<file path="config.mk">
export PLATFORM = ihp-sg13g2
export DESIGN_NAME = uart_tx_scheduler
export DESIGN_NICKNAME = d
export VERILOG_FILES = /design/src/rtl/uart_tx_scheduler.sv
export SDC_FILE = /design/constraint.sdc
export NUM_CORES = 1
export LEC_CHECK = 0
export BUFFER_PORTS_ARGS = -buffer_cell sg13g2_buf_2
export CORE_MARGIN = 20
export CORE_UTILIZATION = 53
export CTS_BUF_LIST = sg13g2_buf_8
export CTS_CLUSTER_SIZE = 7
export DETAILED_ROUTE_END_ITERATION = 8
export PLACE_DENSITY = 0.9
export SYNTH_ARGS = -nofsm -noshare
export SYNTH_HDL_FRONTEND = slang
export SYNTH_SLANG_ARGS = --single-unit
export TNS_END_PERCENT = 20
</file>
<file path="constraint.sdc">
create_clock -name clk -period 1.4 [get_ports clk]
set_clock_uncertainty 0.1 [all_clocks]
set_input_delay 0.07 -clock clk [delete_from_list [all_inputs] [get_ports clk]]
set_output_delay 0.07 -clock clk [all_outputs]
set_load 0.01 [all_outputs]
</file>
<file path="src/rtl/uart_tx_scheduler.sv">
// Round-robin scheduler that shares one UART transmitter among NREQ byte requesters.
// A granted byte is strobed to the UART until it starts, then the line is allowed to drain.
module uart_tx_scheduler #(
  parameter int NREQ          = 4,
  parameter int START_TIMEOUT = 16
) (
  input  logic              clk,
  input  logic              reset,
  input  logic [NREQ-1:0]   req,
  input  logic [8*NREQ-1:0] req_data,
  output logic [NREQ-1:0]   ack,
  output logic              uart_transmit,
  output logic [7:0]        uart_tx_byte,
  input  logic              uart_is_transmitting,
  output logic              busy,
  output logic              timeout_err
);

  localparam int IDX_W = $clog2(NREQ);
  localparam int CNT_W = $clog2(START_TIMEOUT + 1);

  typedef enum logic [1:0] {
    IDLE  = 2'd0,
    START = 2'd1,
    DRAIN = 2'd2
  } state_e;

  state_e           state_q, state_d;
  logic [IDX_W-1:0] rr_ptr_q, rr_ptr_d;
  logic [IDX_W-1:0] grant_q, grant_d;
  logic [CNT_W-1:0] cnt_q, cnt_d;
  logic [7:0]       tx_byte_q, tx_byte_d;
  logic [NREQ-1:0]  ack_q, ack_d;
  logic             timeout_q, timeout_d;

  logic             any_req;
  logic [IDX_W-1:0] cand;
  logic [IDX_W-1:0] pick;
  logic [7:0]       pick_byte;
  logic [IDX_W-1:0] grant_next;
  logic [CNT_W-1:0] cnt_inc;

  // First pending requester at or above rr_ptr, wrapping NREQ-1 -> 0.
  always_comb begin
    // NOTE: every always_comb output gets a default first so no path leaves it unassigned (no latch).
    any_req = 1'b0;
    cand    = rr_ptr_q;
    pick    = rr_ptr_q;
    for (int k = 0; k < NREQ; k++) begin
      cand = IDX_W'((int'(rr_ptr_q) + k) % NREQ);
      if (!any_req && req[cand]) begin
        any_req = 1'b1;
        pick    = cand;
      end
    end
  end

  always_comb begin
    pick_byte = 8'h00;
    for (int k = 0; k < NREQ; k++) begin
      if (IDX_W'(k) == pick) pick_byte = req_data[8*k +: 8];
    end
  end

  assign grant_next = (grant_q == IDX_W'(NREQ - 1)) ? '0 : grant_q + 1'b1;
  assign cnt_inc    = cnt_q + 1'b1;

  always_comb begin
    state_d   = state_q;
    rr_ptr_d  = rr_ptr_q;
    grant_d   = grant_q;
    cnt_d     = cnt_q;
    tx_byte_d = tx_byte_q;
    ack_d     = '0;
    timeout_d = 1'b0;

    unique case (state_q)
      IDLE: begin
        if (any_req) begin
          grant_d   = pick;
          tx_byte_d = pick_byte;
          cnt_d     = '0;
          state_d   = START;
        end
      end
      START: begin
        // A UART that is already busy on the first START cycle counts as having accepted the byte.
        if (uart_is_transmitting) begin
          ack_d[grant_q] = 1'b1;
          rr_ptr_d       = grant_next;
          cnt_d          = '0;
          state_d        = DRAIN;
        end else if (cnt_inc == CNT_W'(START_TIMEOUT)) begin
          timeout_d = 1'b1;
          rr_ptr_d  = grant_next;
          cnt_d     = '0;
          state_d   = IDLE;
        end else begin
          cnt_d = cnt_inc;
        end
      end
      DRAIN: begin
        if (!uart_is_transmitting) state_d = IDLE;
      end
      default: state_d = IDLE;
    endcase
  end

  always_ff @(posedge clk) begin
    // NOTE: sequential state uses non-blocking assignments so every flop samples pre-edge values.
    if (reset) begin
      state_q   <= IDLE;
      rr_ptr_q  <= '0;
      grant_q   <= '0;
      cnt_q     <= '0;
      tx_byte_q <= 8'h00;
      ack_q     <= '0;
      timeout_q <= 1'b0;
    end else begin
      state_q   <= state_d;
      rr_ptr_q  <= rr_ptr_d;
      grant_q   <= grant_d;
      cnt_q     <= cnt_d;
      tx_byte_q <= tx_byte_d;
      ack_q     <= ack_d;
      timeout_q <= timeout_d;
    end
  end

  assign ack           = ack_q;
  assign timeout_err   = timeout_q;
  assign uart_tx_byte  = tx_byte_q;
  assign uart_transmit = (state_q == START);
  assign busy          = (state_q != IDLE);

  a_ack_onehot: assert property (@(posedge clk) disable iff (reset) $onehot0(ack_q));
  a_ack_excl:   assert property (@(posedge clk) disable iff (reset) !((|ack_q) && timeout_q));

endmodule

</file>
==> results of run 1 <==
[kinds of logic after synthesis]
logic type / after synthesis / share of synthesized area (%)
AO/OA/AOI/OAI: 59 / 22.91
other: 1 / 0.2705
buffers and inverters: 27 / 7.168
AND/OR/NAND/NOR: 62 / 23.94
flip-flops: 24 / 43.82
XOR/XNOR: 1 / 0.5410
multiplexers: 2 / 1.352
[state kept, by name (all words and copies together) (netlist names)]
name          count
ack               4
cnt_q             5
grant_q           2
rr_ptr_q          2
state_q           2
timeout_err       1
uart_tx_byte      8
[area by class of cell]
cell class	instances	area [um2]	share of cell area (%)
tie	24	174.2	4.883
inverter	18	97.98	2.747
timing repair buffer	75	693.1	19.43
clock buffer	5	117.9	3.306
sequential	24	1176	32.96
multi-input combinational	124	1308	36.67
[how the worst max path moves through the flow]
stage | endpoint | start | slack (ns)
5_1_grt | uart_tx_byte[1] | rr_ptr_q[1] | 0.002
3_3_place_gp | uart_tx_byte[0] | rr_ptr_q[1] | 0.1
6_report | rr_ptr_q[1] | cnt_q[0] | 0.13
2_1_floorplan | uart_tx_byte[5] | rr_ptr_q[1] | 0.28
4_1_cts | uart_tx_byte[3] | rr_ptr_q[1] | 0.06
3_5_place_dp | uart_tx_byte[3] | rr_ptr_q[1] | 0.08
[stage by stage]
step                      setup WS, ns  total power, W  hold slack [ns]  cells  instance area, um2
final                           0.1284        0.001712          0.06597    270                3567
after global routing          0.002179        0.001779          0.08029    270                3567
after CTS                      0.05532        0.001711          0.05743    266                3529
after detailed placement       0.07504        0.001288           0.1460    260                3395
after global placement         0.09921        0.001283           0.1513    260                3395
after floorplan                 0.2794        0.001176          0.02865    199                2850
[cell usage after synthesis]
cell / count / area [um2]
nor4_1: 4 / 43.55
and3_1: 1 / 12.70
dfrbpq_1: 24 / 1176
nor2_2: 3 / 32.66
a22oi_1: 8 / 86.79
a21o_1: 3 / 38.10
buf_8: 1 / 23.59
nor2_1: 10 / 72.58
and2_1: 1 / 9.072
nor3_2: 1 / 16.33
inv_1: 18 / 97.98
or3_1: 1 / 12.70
xnor2_1: 1 / 14.52
nand2b_1: 8 / 72.58
a21oi_1: 27 / 244.9
nor4_2: 1 / 21.77
buf_2: 7 / 63.50
nand2_1: 3 / 21.77
and4_1: 1 / 14.52
o21ai_1: 11 / 99.79
a21oi_2: 1 / 14.52
tiehi: 1 / 7.258
nand3b_1: 3 / 38.10
a221oi_1: 9 / 130.6
mux2_1: 2 / 36.29
nand4_1: 2 / 21.77
nor3_1: 11 / 99.79
nand3_1: 1 / 9.072
nor2b_1: 1 / 9.072
or2_1: 2 / 18.14
buf_1: 1 / 7.258
or4_1: 8 / 116.1
[worst reg2reg max path: cells and delay by family (launching register included)]
kind | cells | stage delay, ns
multiplexers | 1 | 0.20
flip-flops | 1 | 0.23
AO/OA/AOI/OAI | 1 | 0.20
AND/OR/NAND/NOR | 3 | 0.42
[placed cells by master, fill, tap and decap left out, types with 9 or more instances in the layout]
cell type / n
buf_2: 55
a21oi_1: 27
dfrbpq_1: 24
tiehi: 24
inv_1: 18
buf_1: 16
o21ai_1: 11
nor3_1: 11
nor2_1: 10
a221oi_1: 9
[per-layer routing]
layer	global-route usage, %	up-vias	part of all wire, %
Metal1	-	830	-
Metal4	0.1179	0	4.5
Metal3	10.13	63	40
Metal5	0	-	0
Metal2	19.42	671	55
[power groups by stage]
stage               Combinational (W)  Clock [W]  Sequential (W)
detailed placement           0.000267          0         0.00102
floorplan                    0.000155          0         0.00102
finish                       0.000280   0.000420         0.00101
CTS                          0.000271   0.000427         0.00101
global placement             0.000263          0         0.00102
global route                 0.000311   0.000451         0.00102
[timing repair]
| item | 4_1_cts | 5_1_grt |
|---|---|---|
| setup buffers | 0 | 4 |
| setup endpoints to repair | 0 | 7 |
| hold buffers | 1 | 0 |
| hold endpoints to repair | 1 | 0 |
==> reports/qor.csv, run 1 <==
stage;metric;value;unit
critical_path;worstRegToRegCells;5;
global_route;grt_pass1_vias;1536;
layout;area_delta_synth_final;32.93;%
critical_path;r2r_end;rr_ptr_q[1];
min_path;hold_path.class;input pin to flip-flop;
sta;worst_pin_slew;0.2969;ns
sta;finalCritPeriodShare;90.83;%
sta;hold_viol_final;0;
critical_path;r2r-start;cnt_q[0];
global_route;grt_pass1_wl;9777;um
detailed_routing;wl_metal2;3384;um
critical_path;arrival;1.18;ns
critical_path;startpoint_type;flip-flop;
min_path;min_to;state_q[1];
clock_tree;cts_buffers;5;
clock_tree;cts.sinks;24;
power;p_switching;0.0003309;W
detailed_routing;drt-vias-per-instance;5.793;
logic_synthesis;avgSynthCellArea;15.25;um2
min_path;holdCritStartpoint;uart_is_transmitting;
sta;fin_tns_setup;0;ns
critical_path;crit_fanout;6;
detailed_routing;dr_wl_metal4;274;um
die;n_tap_cell;0;
logic_synthesis;ys_ff_latch;24;
clock_tree;htreeDepth;2;
detailed_routing;wire_per_inst;22.67;um
min_path;hold_depth;3;
critical_path;cpPeakStageDelay;0.23;ns
global_route;gr-total-overflow;0;
power;p_leak;97.82;nW
critical_path;cp-end-kind;flip-flop;
critical_path;cpMaxStageDelayCell;dfrbpq_1;
critical_path;critical-path-top-delay-family;simple AND/OR/NAND/NOR gates;
detailed_routing;drt_first_pass_iters;4;
clock_tree;tritoncts;done;
layout;layout.nets;311;
sta;drv_fanout;0;
die;die_h;111.2;um
sta;rsz0062_at_grt;no;
logic_synthesis;synthCells;176;
sta;fin_crit;1.272;ns
clock_tree;cts_resized;0;
placement;io_buffers;53;
detailed_routing;wl;6121;um
sta;maxSlewHeadroom;88.16;%
critical_path;crit_chain;and3_1 -> nand3_1 -> a21oi_1 -> mux2_1 -> nor2_1;
layout;nFillCells;231;
global_route;grt_start_max_net_pins;9;
sta;slew_viol_final;0;
critical_path;required;1.31;ns
critical_path;rrSetupSlack;0.13;ns
detailed_routing;ant_nets;0;
die;die_area;12360;um2
power;power_frac_seq;59.2;%
clock_tree;max-clock-path-buffers;2;
critical_path;critical_path_buf_inv_count;0;
die;start_util;55.90;%
layout;diodes;0;
logic_synthesis;yosysWarnings;1;
layout;final_core_util;74.30;%
critical_path;cp_num_cells;5;
power;ir_worst_vdd;0.006688;V
placement;gp_congestion;0.5418;
logic_synthesis;syn-cell-area;2683;um2
clock_tree;clkTransAtPathRegs;0.03;ns
die;ios;54;
sta;max_clock_freq;786.4;MHz
layout;drive_above_1_share;25.56;%
power;p_per_area;480.0;nW/um2
global_route;antenna_found_initial;0;
detailed_routing;drt_iter0_drc;104;
global_route;grt.total_usage;7.101;%
die;die_w;111.2;um
power;switching_share;19.33;%
clock_tree;clk_latency;0.14;ns
die;core_area;4801;um2
critical_path;path_class;flip-flop to flip-flop;
detailed_routing;drc;0;
detailed_routing;wl_metal3;2462;um
die;rows;18;
logic_synthesis;yosysSeqAreaShare;43.82;%
placement;hpwl;4960;um
power;intPower;0.001381;W
status;status;finished clean;
power;clock_power_share;24.5;%
power;comb_power_share;16.3;%
sta;setup_viol;0;
flow_run;cap_violations;0;
clock_tree;cts-root-buf;buf_8;
detailed_routing;dr_total_vias;1564;
logic_synthesis;synth_cell_types;32;
No activity file was read; power rests on OpenSTA's default activity.
==> inputs of run 2 (changes only) <==
CELL_PAD_IN_SITES_DETAIL_PLACEMENT = 0   (was unset)
CELL_PAD_IN_SITES_GLOBAL_PLACEMENT = 1   (was unset)
CORE_UTILIZATION = 40   (was 53)
CTS_CLUSTER_SIZE = 6   (was 7)
PLACE_DENSITY = 0.89   (was 0.9)
RECOVER_POWER = 50   (was unset)
==> reports/qor.csv, run 2 (synthesized netlist as in run 1, its figures left out) <==
stage;metric;value;unit;change
layout;area_delta_synth_final;30.43;%;was 32.93%
power;power_frac_seq;59.2;%;about the same
sta;slew_viol_final;0;;unchanged
layout;final_common_cell;buf_2;;unchanged
layout;largest_reg_flops;8;;unchanged
power;clock_power_share;25.2;%;was 24.5%
sta;fin_tns_setup;0;ns;unchanged
layout;diodes;0;;unchanged
min_path;hold_path.class;input pin to flip-flop;;unchanged
critical_path;worstSetupStartpoint;rr_ptr_q[1];;was cnt_q[0]
power;ir_worst_vdd;0.003846;V;was 0.006688 V
power;p_switching;0.0003390;W;was 0.0003309 W
die;die_w;121.9;um;was 111.2 um
placement;hpwl;4976;um;was 4960 um
die;rows;20;;was 18
critical_path;rrSetupSlack;0.12;ns;was 0.13 ns
clock_tree;cts_buffers;5;;unchanged
sta;fin_crit;1.284;ns;was 1.272 ns
die;n_tap_cell;0;;unchanged
critical_path;worstRegToRegCells;7;;was 5
sta;drv_fanout;0;;unchanged
die;die_h;121.9;um;was 111.2 um
clock_tree;max-clock-path-buffers;2;;unchanged
global_route;grt_pass1_wl;9633;um;was 9777 um
power;intPower;0.001369;W;was 0.001381 W
power;p_leak;179.3;nW;was 97.82 nW
die;ios;54;;unchanged
critical_path;r2r_end;uart_tx_byte[2];;was rr_ptr_q[1]
critical_path;cp-end-kind;flip-flop;;unchanged
sta;hold_viol_final;0;;unchanged
detailed_routing;wl;6206;um;was 6121 um
detailed_routing;wire_per_inst;23.07;um;was 22.67 um
critical_path;cpPeakStageDelay;0.23;ns;about the same
power;comb_power_share;15.5;%;was 16.3%
layout;drive_above_1_share;19.33;%;was 25.56%
sta;max_clock_freq;779.0;MHz;was 786.4 MHz
global_route;grt.total_usage;5.869;%;was 7.101%
layout;layout.nets;310;;was 311
critical_path;arrival;1.19;ns;was 1.18 ns
sta;hold_ws;0.07530;ns;was 0.06597 ns
critical_path;crit_chain;nand2_1 -> a21o_1 -> a221oi_1 -> buf_2 -> buf_2 -> a22oi_1 -> o21ai_1;;was and3_1 -> nand3_1 -> a21oi_1 -> mux2_1 -> nor2_1
sta;rsz0062_at_grt;no;;unchanged
min_path;holdCritStartpoint;uart_is_transmitting;;unchanged
min_path;hold_depth;3;;unchanged
clock_tree;clk_latency;0.14;ns;about the same
clock_tree;cts.sinks;24;;unchanged
placement;gp_congestion;0.5177;;was 0.5418
die;start_util;43.50;%;was 55.90%
critical_path;r2r-start;rr_ptr_q[1];;was cnt_q[0]
placement;place_area;3373;um2;was 3395 um2
global_route;gr-total-overflow;0;;unchanged
detailed_routing;drt_iter0_drc;98;;was 104
detailed_routing;dr_total_vias;1505;;was 1,564
global_route;grt_start_max_net_pins;9;;unchanged
sta;maxSlewHeadroom;87.63;%;was 88.16%
critical_path;startpoint_type;flip-flop;;unchanged
global_route;antenna_found_initial;0;;unchanged
placement;io_buffers;53;;unchanged
status;status;finished clean;;unchanged
clock_tree;cts_resized;0;;unchanged
detailed_routing;drt-vias-per-instance;5.595;;was 5.793
power;p_per_area;488.1;nW/um2;was 480.0 nW/um2
clock_tree;clkTransAtPathRegs;0.03;ns;about the same
die;die_area;14860;um2;was 12,360 um2
sta;setup_viol;0;;unchanged
detailed_routing;drt_first_pass_iters;4;;unchanged
sta;finalCritPeriodShare;91.69;%;was 90.83%
die;core_area;6169;um2;was 4801 um2
clock_tree;cts-root-buf;buf_8;;unchanged
critical_path;crit_fanout;8;;was 6
critical_path;required;1.31;ns;about the same
critical_path;path_class;flip-flop to flip-flop;;unchanged
flow_run;cap_violations;0;;unchanged
layout;layout_common_cells;40 x buf_2, 32 x buf_1, 27 x a21oi_1, 24 x dfrbpq_1, 24 x tiehi;;was 55 x buf_2, 27 x a21oi_1, 24 x dfrbpq_1, 24 x tiehi, 18 x inv_1
global_route;grt_pass1_vias;1522;;was 1,536
critical_path;crit_top_cell;buf_2;;
detailed_routing;drc;0;;unchanged
critical_path;cpMaxStageDelayCell;dfrbpq_1;;unchanged
layout;stdcell_area;3500;um2;was 3567 um2
min_path;min_to;state_q[1];;unchanged
detailed_routing;ant_nets;0;;unchanged
sta;worst_pin_slew;0.3102;ns;was 0.2969 ns
power;switching_share;19.84;%;was 19.33%
clock_tree;htreeDepth;2;;unchanged
clock_tree;tritoncts;done;;unchanged
## run 2: cell types whose count changed in the layout (fill, tap and decap cells not counted), sizes merged
cell	delta
buf	-1
## run 2: worst max-delay path by stage
stage and endpoint:
6_report uart_tx_byte[2], 5_1_grt uart_tx_byte[2], 4_1_cts uart_tx_byte[5], 3_5_place_dp uart_tx_byte[5]
3_3_place_gp uart_tx_byte[5], 2_1_floorplan uart_tx_byte[5]
## run 2: power groups by stage
stage               registers, W  logic (W)  clock network [W]
global placement         0.00102   0.000264                  0
CTS                      0.00101   0.000270           0.000440
finish                   0.00101   0.000265           0.000431
global route             0.00102   0.000294           0.000464
detailed placement       0.00102   0.000267                  0
floorplan                0.00102   0.000155                  0
## run 2: critical path: cells and delay by family, from the launching register on
kind	cells	cell delay, ns
flops	1	0.23
simple gates	1	0.07
compound gates	4	0.45
buf+inv	2	0.30
## run 2: area by class of cell
class / instances / area [um2]
clock buffers: 5 / 117.9
fillers: 368 / 2669
inverters: 18 / 97.98
multi-input cells: 124 / 1308
flip-flops and latches: 24 / 1176
tie cells: 24 / 174.2
repair buffers: 74 / 626.0
## run 2: through the flow
step                      std cells  power (W)  util, %  setup slack, ns
final                           269   0.001708    56.74           0.1163
after global routing            269   0.001775    56.74          0.01969
after CTS                       267   0.001723    56.85          0.06826
after detailed placement        261   0.001288    54.68          0.08222
after global placement          261   0.001285    54.68          0.04660
after floorplan                 199   0.001176        -           0.2794
## run 2: metal layers
layer	share of wire (%)	track usage, %	up-vias	wire length [um]
Metal1	-	-	826	-
Metal2	58	16.07	667	3618
Metal3	41	8.362	12	2544
Metal4	0.69	0	0	43
Metal5	0	0	-	0
## run 2: what timing repair did
action	CTS	global route
setup buffers	0	2
hold buffers	1	0
endpoints found under the hold margin	1	0
endpoints found under the setup margin	0	8
==> inputs of run 3 (changes only) <==
CORE_MARGIN = unset   (was 20)
PLACE_DENSITY = unset   (was 0.89)
PLACE_DENSITY_LB_ADDON = 0.1   (was unset)
==> reports/qor.csv, run 3 (synthesized netlist as in run 1, its figures left out) <==
stage;metric;value;unit;change
die;ios;54;;unchanged
detailed_routing;wl_metal2;3372;um;was 3618 um
sta;fin_tns_setup;0;ns;unchanged
power;p_leak;199.0;nW;was 179.3 nW
global_route;grt.total_usage;6.194;%;was 5.869%
power;ir_worst_vdd;0.003807;V;was 0.003846 V
clock_tree;cts_setup_buffers;0;;unchanged
die;core_area;6477;um2;was 6169 um2
critical_path;r2r_end;uart_tx_byte[1];;was uart_tx_byte[2]
die;start_util;41.43;%;was 43.50%
sta;finalCritPeriodShare;90.82;%;was 91.69%
detailed_routing;dr_total_vias;1470;;was 1,505
sta;slew_viol_final;0;;unchanged
global_route;gr-total-overflow;0;;unchanged
critical_path;r2r-start;rr_ptr_q[1];;unchanged
critical_path;arrival;1.18;ns;was 1.19 ns
placement;hpwl;4876;um;was 4976 um
layout;area_delta_synth_final;28.60;%;was 30.43%
layout;layout.nets;305;;was 310
global_route;grt_pass1_vias;1485;;was 1,522
detailed_routing;wire_per_inst;22.81;um;was 23.07 um
placement;io_buffers;53;;unchanged
clock_tree;cts_buffers;5;;unchanged
layout;layout_common_cells;42 x buf_2, 27 x a21oi_1, 27 x buf_1, 24 x dfrbpq_1, 24 x tiehi;;was 40 x buf_2, 32 x buf_1, 27 x a21oi_1, 24 x dfrbpq_1, 24 x tiehi
die;die_area;13670;um2;was 14,860 um2
die;n_tap_cell;0;;unchanged
layout;stdcell_area;3451;um2;was 3500 um2
status;status;finished clean;;unchanged
placement;dp.cells;259;;was 261
clock_tree;cts-root-buf;buf_8;;unchanged
detailed_routing;routed.top_layer;Metal4;;unchanged
sta;rsz0062_at_grt;no;;unchanged
placement;place_area;3358;um2;was 3373 um2
layout;drive_above_1_share;20.08;%;was 19.33%
power;clock_power_share;25.4;%;was 25.2%
power;intPower;0.001366;W;was 0.001369 W
critical_path;rrSetupSlack;0.13;ns;was 0.12 ns
layout;largest_reg_flops;8;;unchanged
detailed_routing;wl_metal3;2510;um;was 2544 um
global_route;grt_pass1_wl;9439;um;was 9633 um
detailed_routing;drt-vias-per-instance;5.568;;was 5.595
power;switching_share;20.00;%;was 19.84%
detailed_routing;dr_wl_metal4;138;um;was 43 um
global_route;antenna_found_initial;0;;unchanged
layout;final_common_cell;buf_2;;unchanged
clock_tree;htreeDepth;2;;unchanged
sta;drv_fanout;0;;unchanged
critical_path;cp-end-kind;flip-flop;;unchanged
min_path;hold_depth;2;;was 3
power;p_per_area;495.0;nW/um2;was 488.1 nW/um2
critical_path;required;1.31;ns;about the same
power;p_switching;0.0003416;W;was 0.0003390 W
detailed_routing;drc;0;;unchanged
sta;maxSlewHeadroom;87.80;%;was 87.63%
detailed_routing;wl;6021;um;was 6206 um
sta;setup_viol;0;;unchanged
critical_path;cpPeakStageDelay;0.21;ns;was 0.23 ns
detailed_routing;drt_iter0_drc;94;;was 98
critical_path;crit_fanout;6;;was 8
clock_tree;ctsHoldBuffers;0;;was 1
min_path;hold_path.class;input pin to flip-flop;;unchanged
global_route;grt_start_max_net_pins;9;;unchanged
power;comb_power_share;15.4;%;was 15.5%
clock_tree;max-clock-path-buffers;2;;unchanged
critical_path;worstRegToRegCells;6;;was 7
die;die_w;116.9;um;was 121.9 um
power;power_frac_seq;59.2;%;about the same
clock_tree;cts.sinks;24;;unchanged
clock_tree;tritoncts;done;;unchanged
die;die_h;116.9;um;was 121.9 um
clock_tree;clkTransAtPathRegs;0.03;ns;about the same
layout;stdcell_count;264;;was 269
layout;diodes;0;;unchanged
clock_tree;clk_latency;0.14;ns;about the same
sta;worst_pin_slew;0.3058;ns;was 0.3102 ns
critical_path;crit_chain;or3_1 -> and4_1 -> nor2_2 -> buf_1 -> a221oi_1 -> o21ai_1;;was nand2_1 -> a21o_1 -> a221oi_1 -> buf_2 -> buf_2 -> a22oi_1 -> o21ai_1
flow_run;cap_violations;0;;unchanged
sta;max_clock_freq;786.5;MHz;was 779.0 MHz
critical_path;path_class;flip-flop to flip-flop;;unchanged
sta;fin_crit;1.272;ns;was 1.284 ns
detailed_routing;drt_first_pass_iters;5;;was 4
placement;gp_congestion;0.4915;;was 0.5177
min_path;holdCritStartpoint;reset;;was uart_is_transmitting
die;rows;21;;was 20
critical_path;cpMaxStageDelayCell;dfrbpq_1;;unchanged
sta;hold_viol_final;0;;unchanged
detailed_routing;ant_nets;0;;unchanged
clock_tree;cts_resized;0;;unchanged
critical_path;startpoint_type;flip-flop;;unchanged
min_path;min_to;grant_q[0];;was state_q[1]
## run 3: changes by cell type in the layout (fill, tap and decap cells not counted)
cell and delta:
buf_4 -1, buf_1 -5, dlygate4sd3_1 -1, buf_2 +2
## run 3: layout make-up
cell class	instances	area (um2)
flip-flops and latches	24	1176
repair buffers	69	577.0
multi-input cells	124	1308
clock buffers	5	117.9
inverters	18	97.98
tie cells	24	174.2
fillers	406	3026
## run 3: stage by stage
| stage | setup WS, ns | total power, W | utilization, % | hold WS [ns] |
|---|---|---|---|---|
| floorplan | 0.2794 | 0.001176 | - | 0.02865 |
| global placement | 0.1472 | 0.001291 | 51.85 | 0.1715 |
| detailed placement | 0.1371 | 0.001289 | 51.85 | 0.1713 |
| CTS | 0.1188 | 0.001728 | 53.67 | 0.01595 |
| global route | 0.01034 | 0.001786 | 53.28 | 0.02787 |
| finish | 0.1285 | 0.001708 | 53.28 | 0.01529 |
## run 3: per-layer routing
layer   up-vias  track usage (%)
Metal1      820                -
Metal3       21            9.326
Metal5        -                0
Metal4        0           0.2086
Metal2      629            16.16
## run 3: power by group through the flow
stage | registers [W] | logic [W] | clock network (W)
2_1_floorplan | 0.00102 | 0.000155 | 0
3_3_place_gp | 0.00102 | 0.000270 | 0
3_5_place_dp | 0.00102 | 0.000268 | 0
4_1_cts | 0.00101 | 0.000270 | 0.000446
5_1_grt | 0.00102 | 0.000294 | 0.000476
6_report | 0.00101 | 0.000262 | 0.000434
## run 3: worst max-delay path by stage
| stage | from | end | slack, ns | cells after the start |
|---|---|---|---|---|
| 6_report | rr_ptr_q[1] | uart_tx_byte[1] | 0.13 | 6 |
| 3_5_place_dp | rr_ptr_q[1] | uart_tx_byte[5] | 0.14 | 6 |
| 4_1_cts | rr_ptr_q[1] | uart_tx_byte[5] | 0.12 | 6 |
| 3_3_place_gp | rr_ptr_q[1] | uart_tx_byte[5] | 0.15 | 6 |
| 2_1_floorplan | rr_ptr_q[1] | uart_tx_byte[5] | 0.28 | 7 |
| 5_1_grt | rr_ptr_q[1] | uart_tx_byte[5] | 0.01 | 7 |
## run 3: critical path, delay by kind of cell (launching register included)
family	cells	cell delay, ns
flops	1	0.21
simple gates	3	0.43
compound gates	2	0.22
buf+inv	1	0.17
